--- config.mk ---
export PLATFORM = asap7
export DESIGN_NAME = pll_reconfig_sequencer
export DESIGN_NICKNAME = d
export VERILOG_FILES = /design/src/rtl/pll_reconfig_sequencer.sv
export SDC_FILE = /design/constraint.sdc
export NUM_CORES = 1
export LEC_CHECK = 0
export CORE_MARGIN = 1.5
export CORE_UTILIZATION = 55
export CORNER = BC
export CTS_BUF_LIST = BUFx16f_ASAP7_75t_R
export CTS_CLUSTER_DIAMETER = 20
export CTS_CLUSTER_SIZE = 12
export DETAILED_ROUTE_END_ITERATION = 8
export DONT_BUFFER_PORTS = 1
export PLACE_DENSITY = 0.7
export SLEW_MARGIN = 20
export SYNTH_ARGS = -nofsm -noshare
export SYNTH_HDL_FRONTEND = slang
export SYNTH_SLANG_ARGS = --single-unit
--- constraint.sdc ---
# times in ps, capacitances in fF
create_clock -name clk -period 700 [get_ports clk]
set_clock_uncertainty 5 [all_clocks]
set_input_delay 35 -clock clk [delete_from_list [all_inputs] [get_ports clk]]
set_output_delay 35 -clock clk [all_outputs]
set_load 3 [all_outputs]
--- src/rtl/pll_reconfig_sequencer.sv ---
`default_nettype none
// ============================================================================
// Module      : pll_reconfig_sequencer
// Description : Writes a selected PLL profile over the Avalon-MM mgmt port of
//               the PLL reconfig core, triggers reconfiguration and polls
//               status until completion or timeout.
// Revision    : 1.0 - initial release
// ============================================================================
module pll_reconfig_sequencer #(
    parameter  int NUM_PROFILES = 4,
    parameter  int NUM_C        = 2,
    parameter  int WRITE_GAP    = 2,
    parameter  int POLL_TIMEOUT = 4096,
    localparam int SEL_W        = (NUM_PROFILES > 1) ? $clog2(NUM_PROFILES) : 1
) (
    input  logic                            clk,
    input  logic                            reset,
    input  logic                            start,
    input  logic [SEL_W-1:0]                profile_sel,
    input  logic [18*NUM_PROFILES-1:0]      prof_m,
    input  logic [18*NUM_PROFILES-1:0]      prof_n,
    input  logic [18*NUM_C*NUM_PROFILES-1:0] prof_c,
    input  logic [4*NUM_PROFILES-1:0]       prof_bw,
    input  logic [3*NUM_PROFILES-1:0]       prof_cp,
    input  logic                            mgmt_waitrequest,
    input  logic [31:0]                     mgmt_readdata,
    output logic                            mgmt_read,
    output logic                            mgmt_write,
    output logic [5:0]                      mgmt_address,
    output logic [31:0]                     mgmt_writedata,
    output logic                            busy,
    output logic                            done,
    output logic                            error,
    output logic [SEL_W-1:0]                active_profile
);

    localparam int STEP_W    = 5;
    localparam int LAST_STEP = NUM_C + 5;
    // A zero gap still needs one low cycle so every write is a distinct transaction.
    localparam int GAP_CYC   = (WRITE_GAP == 0) ? 1 : WRITE_GAP;
    localparam int GAP_W     = $clog2(GAP_CYC + 1);
    localparam int PT_W      = $clog2(POLL_TIMEOUT);

    typedef enum logic [1:0] {
        S_IDLE  = 2'd0,
        S_WRITE = 2'd1,
        S_GAP   = 2'd2,
        S_POLL  = 2'd3
    } state_t;

    state_t              state_q,    state_d;
    logic [STEP_W-1:0]   step_q,     step_d;
    logic [GAP_W-1:0]    gap_cnt_q,  gap_cnt_d;
    logic [PT_W-1:0]     poll_cnt_q, poll_cnt_d;
    logic [SEL_W-1:0]    prof_q,     prof_d;
    logic                read_q,     read_d;
    logic                write_q,    write_d;
    logic [5:0]          addr_q,     addr_d;
    logic [31:0]         wdata_q,    wdata_d;
    logic                busy_q,     busy_d;
    logic                done_q,     done_d;
    logic                error_q,    error_d;
    logic [SEL_W-1:0]    active_q,   active_d;

    logic [STEP_W-1:0]   w_step;
    logic [STEP_W-1:0]   w_k;
    logic [STEP_W-1:0]   w_c_sel;
    logic [17:0]         w_m;
    logic [17:0]         w_n;
    logic [17:0]         w_c;
    logic [3:0]          w_bw;
    logic [2:0]          w_cp;
    logic [5:0]          w_addr;
    logic [31:0]         w_data;
    logic                w_unused_rd;

    assign w_unused_rd = ^mgmt_readdata[31:1];

    // Step about to be issued: step 0 from IDLE, otherwise the one after the current.
    assign w_step = (state_q == S_IDLE) ? '0 : step_q + STEP_W'(1);

    always_comb begin
        w_k     = w_step - STEP_W'(3);
        w_c_sel = (w_k < STEP_W'(NUM_C)) ? w_k : '0;
        w_m     = prof_m[18*int'(prof_q) +: 18];
        w_n     = prof_n[18*int'(prof_q) +: 18];
        w_c     = prof_c[18*(int'(prof_q)*NUM_C + int'(w_c_sel)) +: 18];
        w_bw    = prof_bw[4*int'(prof_q) +: 4];
        w_cp    = prof_cp[3*int'(prof_q) +: 3];
        w_addr  = 6'h02;
        w_data  = 32'h1;
        if (w_step == STEP_W'(0)) begin
            w_addr = 6'h00;
            w_data = 32'h1;
        end else if (w_step == STEP_W'(1)) begin
            w_addr = 6'h04;
            w_data = {14'h0, w_m};
        end else if (w_step == STEP_W'(2)) begin
            w_addr = 6'h03;
            w_data = {14'h0, w_n};
        end else if (w_step < STEP_W'(NUM_C + 3)) begin
            w_addr = 6'h05;
            w_data = {9'h0, w_k, w_c};
        end else if (w_step == STEP_W'(NUM_C + 3)) begin
            w_addr = 6'h08;
            w_data = {28'h0, w_bw};
        end else if (w_step == STEP_W'(NUM_C + 4)) begin
            w_addr = 6'h09;
            w_data = {29'h0, w_cp};
        end
    end

    always_comb begin
        state_d    = state_q;
        step_d     = step_q;
        gap_cnt_d  = gap_cnt_q;
        poll_cnt_d = poll_cnt_q;
        prof_d     = prof_q;
        read_d     = read_q;
        write_d    = write_q;
        addr_d     = addr_q;
        wdata_d    = wdata_q;
        busy_d     = busy_q;
        done_d     = 1'b0;
        error_d    = 1'b0;
        active_d   = active_q;

        case (state_q)
            S_IDLE: begin
                if (start) begin
                    if (int'(profile_sel) < NUM_PROFILES) begin
                        prof_d  = profile_sel;
                        busy_d  = 1'b1;
                        step_d  = '0;
                        write_d = 1'b1;
                        addr_d  = w_addr;
                        wdata_d = w_data;
                        state_d = S_WRITE;
                    end else begin
                        error_d = 1'b1;
                    end
                end
            end
            S_WRITE: begin
                if (!mgmt_waitrequest) begin
                    write_d   = 1'b0;
                    gap_cnt_d = '0;
                    state_d   = S_GAP;
                end
            end
            S_GAP: begin
                if (gap_cnt_q == GAP_W'(GAP_CYC - 1)) begin
                    if (step_q == STEP_W'(LAST_STEP)) begin
                        read_d     = 1'b1;
                        addr_d     = 6'h01;
                        wdata_d    = '0;
                        poll_cnt_d = '0;
                        state_d    = S_POLL;
                    end else begin
                        step_d  = w_step;
                        write_d = 1'b1;
                        addr_d  = w_addr;
                        wdata_d = w_data;
                        state_d = S_WRITE;
                    end
                end else begin
                    gap_cnt_d = gap_cnt_q + GAP_W'(1);
                end
            end
            S_POLL: begin
                poll_cnt_d = poll_cnt_q + PT_W'(1);
                if (read_q && !mgmt_waitrequest && mgmt_readdata[0]) begin
                    read_d   = 1'b0;
                    done_d   = 1'b1;
                    active_d = prof_q;
                    busy_d   = 1'b0;
                    addr_d   = '0;
                    state_d  = S_IDLE;
                end else if (poll_cnt_q == PT_W'(POLL_TIMEOUT - 1)) begin
                    read_d  = 1'b0;
                    error_d = 1'b1;
                    busy_d  = 1'b0;
                    addr_d  = '0;
                    state_d = S_IDLE;
                end else if (read_q && !mgmt_waitrequest) begin
                    read_d = 1'b0;
                end else begin
                    read_d = 1'b1;
                end
            end
            default: begin
                state_d = S_IDLE;
            end
        endcase
    end

    always_ff @(posedge clk or posedge reset) begin
        if (reset) begin
            state_q    <= S_IDLE;
            step_q     <= '0;
            gap_cnt_q  <= '0;
            poll_cnt_q <= '0;
            prof_q     <= '0;
            read_q     <= 1'b0;
            write_q    <= 1'b0;
            addr_q     <= '0;
            wdata_q    <= '0;
            busy_q     <= 1'b0;
            done_q     <= 1'b0;
            error_q    <= 1'b0;
            active_q   <= '0;
        end else begin
            state_q    <= state_d;
            step_q     <= step_d;
            gap_cnt_q  <= gap_cnt_d;
            poll_cnt_q <= poll_cnt_d;
            prof_q     <= prof_d;
            read_q     <= read_d;
            write_q    <= write_d;
            addr_q     <= addr_d;
            wdata_q    <= wdata_d;
            busy_q     <= busy_d;
            done_q     <= done_d;
            error_q    <= error_d;
            active_q   <= active_d;
        end
    end

    assign mgmt_read      = read_q;
    assign mgmt_write     = write_q;
    assign mgmt_address   = addr_q;
    assign mgmt_writedata = wdata_q;
    assign busy           = busy_q;
    assign done           = done_q;
    assign error          = error_q;
    assign active_profile = active_q;

endmodule
`default_nettype wire

======== After elaboration in Yosys (flattened, before gate mapping) ========
Index checks and enable logic that the tools add are counted.
storage, ports and cells
  flip-flop bits (word level) ............. 68
  input bits .............................. 354
  output and inout bits ................... 45
  logic and storage cells ................. 126
operators by class
  $add $sub $neg .......................... 5
  multipliers ............................. 3
  magnitude comparators ................... 2
  equal/unequal tests ..................... 17
  shift operators ......................... 5
  mux-type cells .......................... 60
  reduce and logical (&&, ||, !) cells .... 21
operators with widths
  operator                                                                number
  144-bit by 12-bit variable part select with 18-bit output               1
  32-bit two-way mux                                                      3
  23-bit two-way mux                                                      4
  72-bit by 32-bit variable part select with 18-bit output                1
  72-bit by 8-bit variable part select with 18-bit output                 1
  32-bit case mux with 2 select lines                                     1
  6-bit two-way mux                                                       5
  4-bit two-way mux                                                       7
  5-bit two-way mux                                                       5
  12-bit two-way mux                                                      2
  12-bit case mux with 2 select lines                                     1
  6-bit case mux with 3 select lines                                      1
  1-bit two-way mux                                                       16
  2-bit two-way mux                                                       8
  16-bit by 5-bit variable part select with 4-bit output                  1
  5-bit by 3-bit equality test with 1-bit output (second input constant)  3
  12-bit by 1-bit adder with 12-bit output (second input constant)        1
  12-bit equality test (second input constant)                            1
  2-bit inequality test (second input constant)                           6
  3-bit AND reduction                                                     4
  4-bit AND reduction                                                     3
  12-bit by 5-bit variable part select with 3-bit output                  1
  4-bit by 6-bit multiplier with 10-bit output (first input constant)     1
  5-bit case mux with 2 select lines                                      1
  26 further kinds                                                        35

======== Logic depth before layout (Yosys ltp) ========
Gate-level depths: netlist (run 1).
  word-level depth ........................ 15
  mapped depth ............................ 9
  mapped depth without buffers ............ 6

======== Worst setup path before layout (run 1) ========
No wires, ideal clock.
  kind .................................... flip-flop to flip-flop
  start ................................... reg step_q[0]
  end ..................................... reg wdata_q[14] (netlist: mgmt_writedata[14])
  library setup time ...................... 14.6 ps
  arrival ................................. 214.9 ps
  data required time ...................... 680.4 ps
  setup slack ............................. 465.5 ps
  cell stages (with the launch flop) ...... 9
  buffers on the path ..................... 2
  clock period less this slack ............ 234.5 ps
  cells stage by stage .................... DFFASRHQNx1 > BUFx4f > OR4x2 > OA211x2 > OR2x6 > BUFx12f > OA211x2 > INVx1 > OA21x2
between the ends
  longest elaborated chain between the ends .. 15
  elaborated cells between the ends (all ways) .. 21
  those cells by class .................... add/sub (3); mul (1); order compare (2); eq/ne (3); shift (1); mux (10); reduce/logical (1)
ends and longest elaborated chain
  element                                                    RTL line  RTL
  start, declared                                            52        logic [STEP_W-1:0] step_q, step_d;
  start signal, assigned                                     214       step_q <= step_d;
  5-bit by 1-bit adder with 5-bit output                     80        assign w_step = (state_q == S_IDLE) ? '0 : step_q + STEP_W'(1);
  5-bit two-way mux                                          80
  5-bit by 2-bit subtractor with 5-bit output                83        w_k = w_step - STEP_W'(3);
  5-bit by 2-bit < comparator with 1-bit output              84        w_c_sel = (w_k < STEP_W'(NUM_C)) ? w_k : '0;
  5-bit two-way mux                                          84
  3-bit by 5-bit adder with 6-bit output                     87        w_c = prof_c[18*(int'(prof_q)*NUM_C + int'(w_c_sel)) +: 18];
  4-bit by 6-bit multiplier with 10-bit output               87
  144-bit by 12-bit variable part select with 18-bit output  87
  23-bit two-way mux                                         101       end else if (w_step < STEP_W'(NUM_C + 3)) begin
  23-bit two-way mux                                         98        end else if (w_step == STEP_W'(2)) begin
  23-bit two-way mux                                         95        end else if (w_step == STEP_W'(1)) begin
  23-bit two-way mux                                         92        if (w_step == STEP_W'(0)) begin
  32-bit two-way mux                                         153       if (step_q == STEP_W'(LAST_STEP)) begin
  32-bit two-way mux                                         152       if (gap_cnt_q == GAP_W'(GAP_CYC - 1)) begin
  32-bit case mux with 2 select lines *                      128       case (state_q)
  end signal, assigned                                       221       wdata_q <= wdata_d;
  end, declared                                              59        logic [31:0] wdata_q, wdata_d;
Mark *: on every way between the ends. The rest lies on a longest branch, timed or not. The select of a mux whose other input is x is not followed.
A chain may end at the register's enable or synchronous reset.

======== Worst setup path after layout (run 1) ========
  start ................................... reg prof_q[0]
  end ..................................... reg wdata_q[14] (netlist: mgmt_writedata[14])
between the ends
  longest elaborated chain between the ends .. 10
  elaborated cells between the ends (all ways) .. 14
  those cells by class .................... add/sub (1); mul (2); shift (3); mux (8)
ends and longest elaborated chain
  element                                                    RTL line  RTL
  start, declared                                            55        logic [SEL_W-1:0] prof_q, prof_d;
  start signal, assigned                                     217       prof_q <= prof_d;
  3-bit by 5-bit adder with 6-bit output                     87
  4-bit by 6-bit multiplier with 10-bit output               87
  144-bit by 12-bit variable part select with 18-bit output  87
  23-bit two-way mux                                         101
  23-bit two-way mux                                         98
  23-bit two-way mux *                                       95
  23-bit two-way mux *                                       92
  32-bit two-way mux                                         153
  32-bit two-way mux                                         152
  32-bit case mux with 2 select lines *                      128
Marks and branches as above.

==> metrics.md, run 1 <==
| Metric | Value |
|---|---|
| Reg power frac | 17.3% |
| Drt total wl | 2.977 mm |
| Library cells used by synthesis | 41 |
| TritonCTS Sinks | 53 |
| First-pass GRT wire length | 4.154 mm |
| # fillers | 1049 |
| Worst rel slew slack | 23.64% |
| Slowest stage cell on the critical path | INVx1 |
| Vias | 8558 |
| Switching Fraction | 46.05% |
| Setup bufs post-CTS | 0 |
| Peak supply drop | 2669 uV |
| Final min period | 450.4 ps |
| Setup_tns | 0 ps |
| Mean Syn Cell Area | 0.1098 sq um |
| Combinational share of power | 72.5% |
| Post-synthesis compound-gate area fraction | 39.45% |
| Final antenna-violating net count | 0 |
| Post-synthesis xor/xnor area fraction | 0.6432% |
| Final slew viol count | 0 |
| CP top delay family | buffers and inverters |
| Area Growth Syn to Fin | 0.7449% |
| CTS root buf | BUFx16f |
| DRT Pass-1 Iters | 4 |
| Hold Crit Class | in -> reg |
| Simple-Gate Fraction of Synth Area | 25.46% |
| Ports | 399 |
| Final #Nets | 1250 |
| Drc violations | 0 |
| # diodes | 0 |
| Iteration-0 DRC Markers | 258 |
| Vias in the first global route | 7478 |
| Largest family of logic cells by synthesized area | compound AO/OA/AOI/OAI gates |
| Clock Latency Late Sink | 34 ps |
| CP Launch Type | flip-flop |
| Flops & latches, synth | 53 |
| Worst-path clk slew | 11 ps |
| Yosys Warn Count | 1 |
| Inserted Clock Buffers | 5 |
| Unrepaired setup endpoints after global routing | no |
| Grt ovf | 0 |
| Post-synth top flop | DFFASRHQNx1 |
| CTS max path bufs | 2 |
| Final core occ | 56.49% |
| PD cells | 11040 nW/um^2 |
| Switch Pwr | 0.5107 mW |
| Largest net degree at the start of global routing | 159 |
| Area leader, netlist | DFFASRHQNx1 |
| Placed cell count | 983 |
| Seq. cell area | 20.09 sq um |
| Initial core utilization | 56.07% |
| Leading cell type in the layout, fill and taps excluded | INVx1 |
| Area fraction of the dominant cell type after synthesis | 20.14% |
| Final setup viols | 0 |
| Clock share of power | 10.2% |
| Most frequent cells in the layout | INVx1, OA211x2, NAND2x1 |
| CTS H-tree depth | 2 |
| Pint | 0.5984 mW |
| GP Congestion | 0.6037 |
| Sequential element share of the synthesized area | 20.14% |
| Routed length per placed instance | 2.992 microns |
| Row cnt | 49 |
| Worst-path fanout max | 50 |
| DR vias/cell | 8.601 |
| Footprint of the multi-input gates | 65.39 sq um |
| Worst-path cell chain | INVx1, OA211x2, OR3x1, OA211x2, INVx1, OA21x2 |
| Number of port buffers | 0 |
| Chip height | 16.47 microns |
| Mapped Area | 99.74 sq um |
| Ratio of cells with drive above 1 in the final layout | 23.19% |
| Top cells by area, synth | DFFASRHQNx1, OA211x2, NAND2x1 |
| Status | complete, no violations |
| Setup CP Type | reg -> reg |
| Lkg Pwr | 51.91 nW |
| GRT Overall Usage | 12.30% |
| Die X-Extent | 16.47 microns |
| Pwr Total | 1.109 mW |
| WP data arrival | 465 ps |
| Adder-cell area share of the yosys netlist | 0% |
| CTS tree | done |
| Mapped Cells | 908 |
| Crit end category | flip-flop |
| Max-Cap Viols | 0 |
| Final period util | 64.35% |
| Die area | 271.1 sq um |
| Core ar. | 177.9 sq um |
| Critical Path RT | 714 ps |
| Final Hold Viols | 0 |
| Slowest stage delay, CP | 137 ps |
| Cts repair resizes | 0 |
| Tightest Pin Transition | 244.3 ps |
| Worst path bufs/invs | 2 |
| Post-detail-place hpwl | 2.390 mm |
| Final non-filler cell total | 995 |
| Post-synth ARST share | 100.0% |
| Fmax | 2220 MHz |
| Hold buffers post-CTS | 3 |
worst paths after layout:
path | cells after the start | slack, ps | start | to
worst max register to register | 6 | 250 | prof_q[0] | mgmt_writedata[14]
worst min register to register | 1 | 40 | mgmt_read | mgmt_read
min in group asynchronous | 2 | 10 | reset | done
worst min-delay path | 2 | 8 | start | prof_q[0]
max in group asynchronous | 2 | 641 | reset | state_q[1]
worst max-delay path | 6 | 250 | prof_q[0] | mgmt_writedata[14]
sequential cells by signal, indices dropped and copies added (netlist names):
signal,flops
mgmt_writedata,19
poll_cnt_q,12
step_q,5
mgmt_address,4
active_profile,2
gap_cnt_q,2
prof_q,2
state_q,2
busy,1
done,1
error,1
mgmt_read,1
mgmt_write,1
power by group through the flow:
stage | registers (mW) | logic [mW] | clock network, mW
floorplan | 0.162 | 0.785 | 0
global placement | 0.193 | 0.797 | 0
detailed placement | 0.194 | 0.800 | 0
CTS | 0.192 | 0.802 | 0.113
global route | 0.195 | 0.836 | 0.117
finish | 0.192 | 0.804 | 0.113
stage by stage:
step	worst slack, ps	hold WS, ps	instance area (sq um)
floorplan	465.5	34.48	102.6
global placement	262.9	35.08	98.12
detailed placement	265.4	35.21	98.12
CTS	262.3	7.097	100.2
global route	240.0	6.838	100.5
finish	249.6	7.763	100.5
area by class of cell:
type / count / area share, %
clock buffer: 5 / 1.596
clock inverter: 3 / 0.2176
inverter: 142 / 6.196
multi-input combinational: 616 / 65.08
sequential: 53 / 19.99
tap: 98 / 2.844
tie: 68 / 2.960
timing repair buffer: 10 / 1.117
per-layer routing:
layer	vias to the layer above	GRT usage, %	share of wire, %	wire length [microns]
M1	3081	-	-	-
M2	4425	25.35	30	905
M3	804	21.52	41	1218
M4	248	6.037	16	463
M5	0	8.265	13	388
M6	0	0	0	0
M7	-	0	0	0
kinds of logic after synthesis:
kind of cell | count (synthesis)
DFF | 53
other | 2
xor gates and xnor gates | 4
buffers and inverters | 237
and+or+nand+nor | 279
AOI/OAI and AO/OA | 333
synth_stat cells, types with 25 or more instances:
cell type    instances
AND2x2              25
AND3x1              66
AO21x1              65
AOI211x1            31
AOI21x1             29
BUFx2               77
DFFASRHQNx1         53
INVx1              141
NAND2x1            100
OA211x2            107
OA21x2              33
OR3x1               34
(Power assumes the default switching activity.)
==> run 2, diff against run 1 <==
PLACE_DENSITY = 0.73   (was 0.7)
clock period = 370 ps   (was 700 ps; I/O delays follow)
==> run 2 against run 1 <==
Against the previous run: global-route usage grew 0.23 points; register-to-register slack got worse by 200 ps; hold slack lost 6.6 ps.
==> metrics.md, run 2 (same netlist as run 1, synthesis figures left out) <==
| Metric | Value |
|---|---|
| Vias in the first global route | 7728 |
| Unrepaired setup endpoints after global routing | no |
| # fillers | 1045 |
| Final #Nets | 1262 |
| Die X-Extent | 16.47 microns |
| Worst rel slew slack | 31.10% |
| Crit-path most repeated cell | AOI211x1 |
| Final setup viols | 0 |
| Status | complete, no violations |
| CTS H-tree depth | 2 |
| Chip height | 16.47 microns |
| Leading cell type in the layout, fill and taps excluded | INVx1 |
| DRT Pass-1 Iters | 4 |
| DR vias/cell | 8.520 |
| Grt ovf | 0 |
| Max-Cap Viols | 0 |
| Crit end category | flip-flop |
| Final slew viol count | 0 |
| Final period util | 85.37% |
| Seq. cell area | 20.09 sq um |
| Lkg Pwr | 53.27 nW |
| GRT Overall Usage | 12.53% |
| Worst-path cell chain | AOI211x1, NAND2x2, BUFx6f, AOI211x1, AO21x1, OAI22x1, OA21x2 |
| Drt total wl | 3.005 mm |
| Setup bufs post-CTS | 0 |
| Clock Latency Late Sink | 34 ps |
| Drc violations | 0 |
| CTS tree | done |
| Footprint of the multi-input gates | 65.39 sq um |
| Setup CP Type | reg -> reg |
| Slowest stage cell on the critical path | DFFASRHQNx1 |
| Worst path bufs/invs | 1 |
| WP data arrival | 330 ps |
| Peak supply drop | 6722 uV |
| TritonCTS Sinks | 53 |
| M2 WL | 924 microns |
| Initial core utilization | 56.07% |
| Largest net degree at the start of global routing | 103 |
| Post-detail-place hpwl | 2.431 mm |
| Largest register FFs | 19 |
| M3 wire length | 1.256 mm |
| Inserted Clock Buffers | 5 |
| CTS root buf | BUFx16f |
| Iteration-0 DRC Markers | 321 |
| Core ar. | 177.9 sq um |
| Worst-path fanout max | 48 |
| Critical Path RT | 384 ps |
| CP Launch Type | flip-flop |
| Row cnt | 49 |
| Area Growth Syn to Fin | 1.813% |
| Slowest stage delay, CP | 73 ps |
| Routed length per placed instance | 2.990 microns |
| CTS max path bufs | 2 |
| Tightest Pin Transition | 220.5 ps |
| Worst hold slack | 1.177 ps |
| Die area | 271.1 sq um |
| # diodes | 0 |
| PD cells | 20650 nW/um^2 |
| Ratio of cells with drive above 1 in the final layout | 24.04% |
| First-pass GRT wire length | 4.281 mm |
| Number of port buffers | 0 |
| Worst-path clk slew | 12 ps |
| Final min period | 315.9 ps |
| Fmax | 3166 MHz |
| Final Hold Viols | 0 |
| Worst setup margin | 54.12 ps |
| Hold Crit Class | in -> async |
| Setup_tns | 0 ps |
| Most frequent cells in the layout | INVx1, OA211x2, NAND2x1 |
| Place WS | 63.61 ps |
| DR WL M4 | 437 microns |
| CP top delay family | compound AO/OA/AOI/OAI gates |
| GP Congestion | 0.6313 |
| Vias | 8563 |
| Final antenna-violating net count | 0 |
| Ports | 399 |
run 2: cell count changes in the layout (fill, tap and decap cells not counted):
cell,before,now
INVx3,1,0
BUFx2,3,7
INVx4,1,0
BUFx6f,1,5
BUFx3,5,9
run 2: worst paths after layout:
| path | start | to | slack, ps | cells past startpoint |
|---|---|---|---|---|
| worst min-delay path | reset | done | 1 | 1 |
| worst max-delay path | state_q[1] | mgmt_writedata[8] | 54 | 7 |
| worst min register to register | mgmt_read | mgmt_read | 40 | 1 |
| worst max register to register | state_q[1] | mgmt_writedata[8] | 54 | 7 |
| min in group clk | mgmt_readdata[0] | done | 3 | 3 |
| max in group asynchronous | reset | step_q[3] | 275 | 2 |
run 2: what timing repair did:
item | CTS | global route
hold buffers | 7 | 0
gates resized for setup | 0 | 0
hold endpoints to repair | 7 | 0
run 2: cell type report:
type                    instances  share of cell area [%]
inverters                     142                   6.131
repair buffers                 22                   2.312
tie cells                      68                   2.929
well taps                      98                   2.814
clock buffers                   5                   1.579
flip-flops and latches         53                   19.78
multi-input cells             616                   64.39
clock inverters                 1                 0.05743
run 2: layer usage:
metal	vias up	part of all wire (%)	global-route usage [%]
M7	-	0	0
M6	0	0	0
M5	0	13	8.144
M4	274	15	5.289
M3	783	42	22.73
M2	4403	31	25.88
M1	3103	-	-
run 2: through the flow:
step	cells	utilization, %	total power, mW	cell area [sq um]
4_1_cts	1004	56.91	2.073	101.2
3_5_place_dp	991	55.68	1.860	99.06
2_1_floorplan	974	-	1.792	102.6
3_3_place_gp	991	55.68	1.854	99.06
6_report	1005	57.09	2.097	101.6
5_1_grt	1005	57.09	2.165	101.6
run 2: power by group:
part / switching [mW] / total [mW] / internal, mW
Clock: 0.0783 / 0.202 / 0.124
Combinational: 0.823 / 1.56 / 0.741
Sequential: 0.0618 / 0.330 / 0.268
run 2: worst reg2reg max path, stage by stage (launching register included):
cell	delay [ps]
DFFASRHQNx1	73
AOI211x1	46
NAND2x2	32
BUFx6f	34
AOI211x1	53
AO21x1	22
OAI22x1	13
OA21x2	23
==> run 3, diff against run 2 <==
PLACE_DENSITY = 0.76   (was 0.73)
==> run 3 against run 2 <==
Against the previous run: register-to-register slack lost 5 ps; fmax shrank 1.7%; clock-buffer cell count is the same.
==> metrics.md, run 3 (same netlist as run 1, synthesis figures left out) <==
| Metric | Value |
|---|---|
| Status | complete, no violations |
| Inserted Clock Buffers | 5 |
| Worst-path fanout max | 132 |
| Lkg Pwr | 53.33 nW |
| Clock Latency Late Sink | 34 ps |
| Final setup viols | 0 |
| Critical Path RT | 383 ps |
| Worst path depth | 6 |
| Worst-path clk slew | 12 ps |
| GP Congestion | 0.6092 |
| Post-detail-place hpwl | 2.470 mm |
| Fmax | 3112 MHz |
| WP data arrival | 334 ps |
| CP top delay family | buffers and inverters |
| Chip height | 16.47 microns |
| Setup CP Type | reg -> reg |
| Pwr Total | 2.114 mW |
| Die X-Extent | 16.47 microns |
| Hold Crit Class | in -> reg |
| Final period util | 86.85% |
| Most frequent cells in the layout | INVx1, OA211x2, NAND2x1 |
| Initial core utilization | 56.07% |
| Largest net degree at the start of global routing | 133 |
| Unrepaired setup endpoints after global routing | no |
| CP Launch Type | flip-flop |
| Final Hold Viols | 0 |
| Vias | 8623 |
| Tightest Pin Transition | 284.3 ps |
| Area Growth Syn to Fin | 1.827% |
| R2r setup slk | 49 ps |
| Slowest stage delay, CP | 62 ps |
| Number of port buffers | 0 |
| GRT Overall Usage | 12.55% |
| Worst path bufs/invs | 2 |
| Capture point of the worst path | mgmt_writedata[4] |
| Iteration-0 DRC Markers | 281 |
| M2 WL | 919 microns |
| Grt ovf | 0 |
| # diodes | 0 |
| DR WL M4 | 463 microns |
| Routed length per placed instance | 3.008 microns |
| CP startpoint | prof_q[1] |
| DR vias/cell | 8.546 |
| Worst rel slew slack | 11.14% |
| Die area | 271.1 sq um |
| Core ar. | 177.9 sq um |
| Largest register FFs | 19 |
| Crit end category | flip-flop |
| M3 wire length | 1.295 mm |
| Final min period | 321.3 ps |
| Vias in the first global route | 7650 |
| Drc violations | 0 |
| First-pass GRT wire length | 4.260 mm |
| Max-Cap Viols | 0 |
| TritonCTS Sinks | 53 |
| DRT Pass-1 Iters | 4 |
| Row cnt | 49 |
| Final slew viol count | 0 |
| Peak supply drop | 10530 uV |
| PD cells | 20820 nW/um^2 |
| Setup_tns | 0 ps |
| CTS root buf | BUFx16f |
| Cells on worst reg2reg path | 6 |
| Drt total wl | 3.035 mm |
| Ratio of cells with drive above 1 in the final layout | 24.37% |
| Final antenna-violating net count | 0 |
| CTS H-tree depth | 2 |
| RR Endpoint | mgmt_writedata[4] |
| R2r startpoint | prof_q[1] |
| Slowest stage cell on the critical path | BUFx3 |
| Setup bufs post-CTS | 0 |
| Final #Nets | 1264 |
| Worst-path cell chain | BUFx6f, BUFx3, OA211x2, OAI21x1, AO22x1, OA21x2 |
| CTS tree | done |
| Hold buffers post-CTS | 7 |
| Cts repair resizes | 0 |
| Leading cell type in the layout, fill and taps excluded | INVx1 |
| Ports | 399 |
| CTS max path bufs | 2 |
==> run 3: cell types whose count changed in the layout (fill, tap and decap cells not counted), sizes merged <==
cell  before  now
INV      143  145
BUF       27   29
==> run 3: where the power goes <==
part           leakage (nW)  total (mW)  switching (mW)  internal, mW
Combinational          45.8        1.57           0.826         0.744
Clock                  1.81       0.214          0.0863         0.128
Sequential             5.73       0.331          0.0626         0.268
Total                  53.3        2.11           0.974          1.14
==> run 3: worst min-delay path by stage <==
| stage | start | end | slack, ps | depth (start not counted) |
|---|---|---|---|---|
| final | start | prof_q[0] | 3 | 3 |
| after global routing | mgmt_readdata[0] | done | 3 | 3 |
| after CTS | start | prof_q[0] | 3 | 3 |
| after detailed placement | profile_sel[0] | prof_q[0] | 19 | 1 |
| after global placement | profile_sel[0] | prof_q[0] | 19 | 1 |
| after floorplan | mgmt_waitrequest | mgmt_read | 18 | 2 |
==> run 3: per-layer routing <==
layer  part of all wire (%)  up-vias  global-route usage (%)
M7                        0        -                       0
M6                        0        0                       0
M5                       12        0                   7.279
M4                       15      256                   5.011
M3                       43      853                   23.35
M2                       30     4405                   26.26
M1                        -     3109                       -
==> run 3: area by class of cell <==
type	count	area, sq um
Sequential cell	53	20.09
Tap cell	98	2.858
Clock buffer	5	1.604
Tie cell	68	2.974
Multi-Input combinational cell	616	65.39
Clock inverter	3	0.2479
Inverter	142	6.226
Timing Repair Buffer	24	2.172
Fill cell	1016	76.33
==> run 3: tightest hold or removal path, cell delays in order <==
cell and delay [ps]:
NAND2x1 6, OA21x2 16, BUFx2 12
==> run 3: per-stage QoR <==
stage | std cells | hold WS, ps | setup slack [ps] | util [%] | cell area (sq um)
final | 1009 | 2.541 | 48.67 | 57.09 | 101.6
after global routing | 1009 | 2.603 | 53.07 | 57.09 | 101.6
after CTS | 1009 | 2.865 | 62.63 | 57.09 | 101.6
after detailed placement | 994 | 18.86 | 66.41 | 55.77 | 99.20
after global placement | 994 | 18.80 | 67.97 | 55.77 | 99.20
after floorplan | 974 | 17.98 | 135.5 | - | 102.6
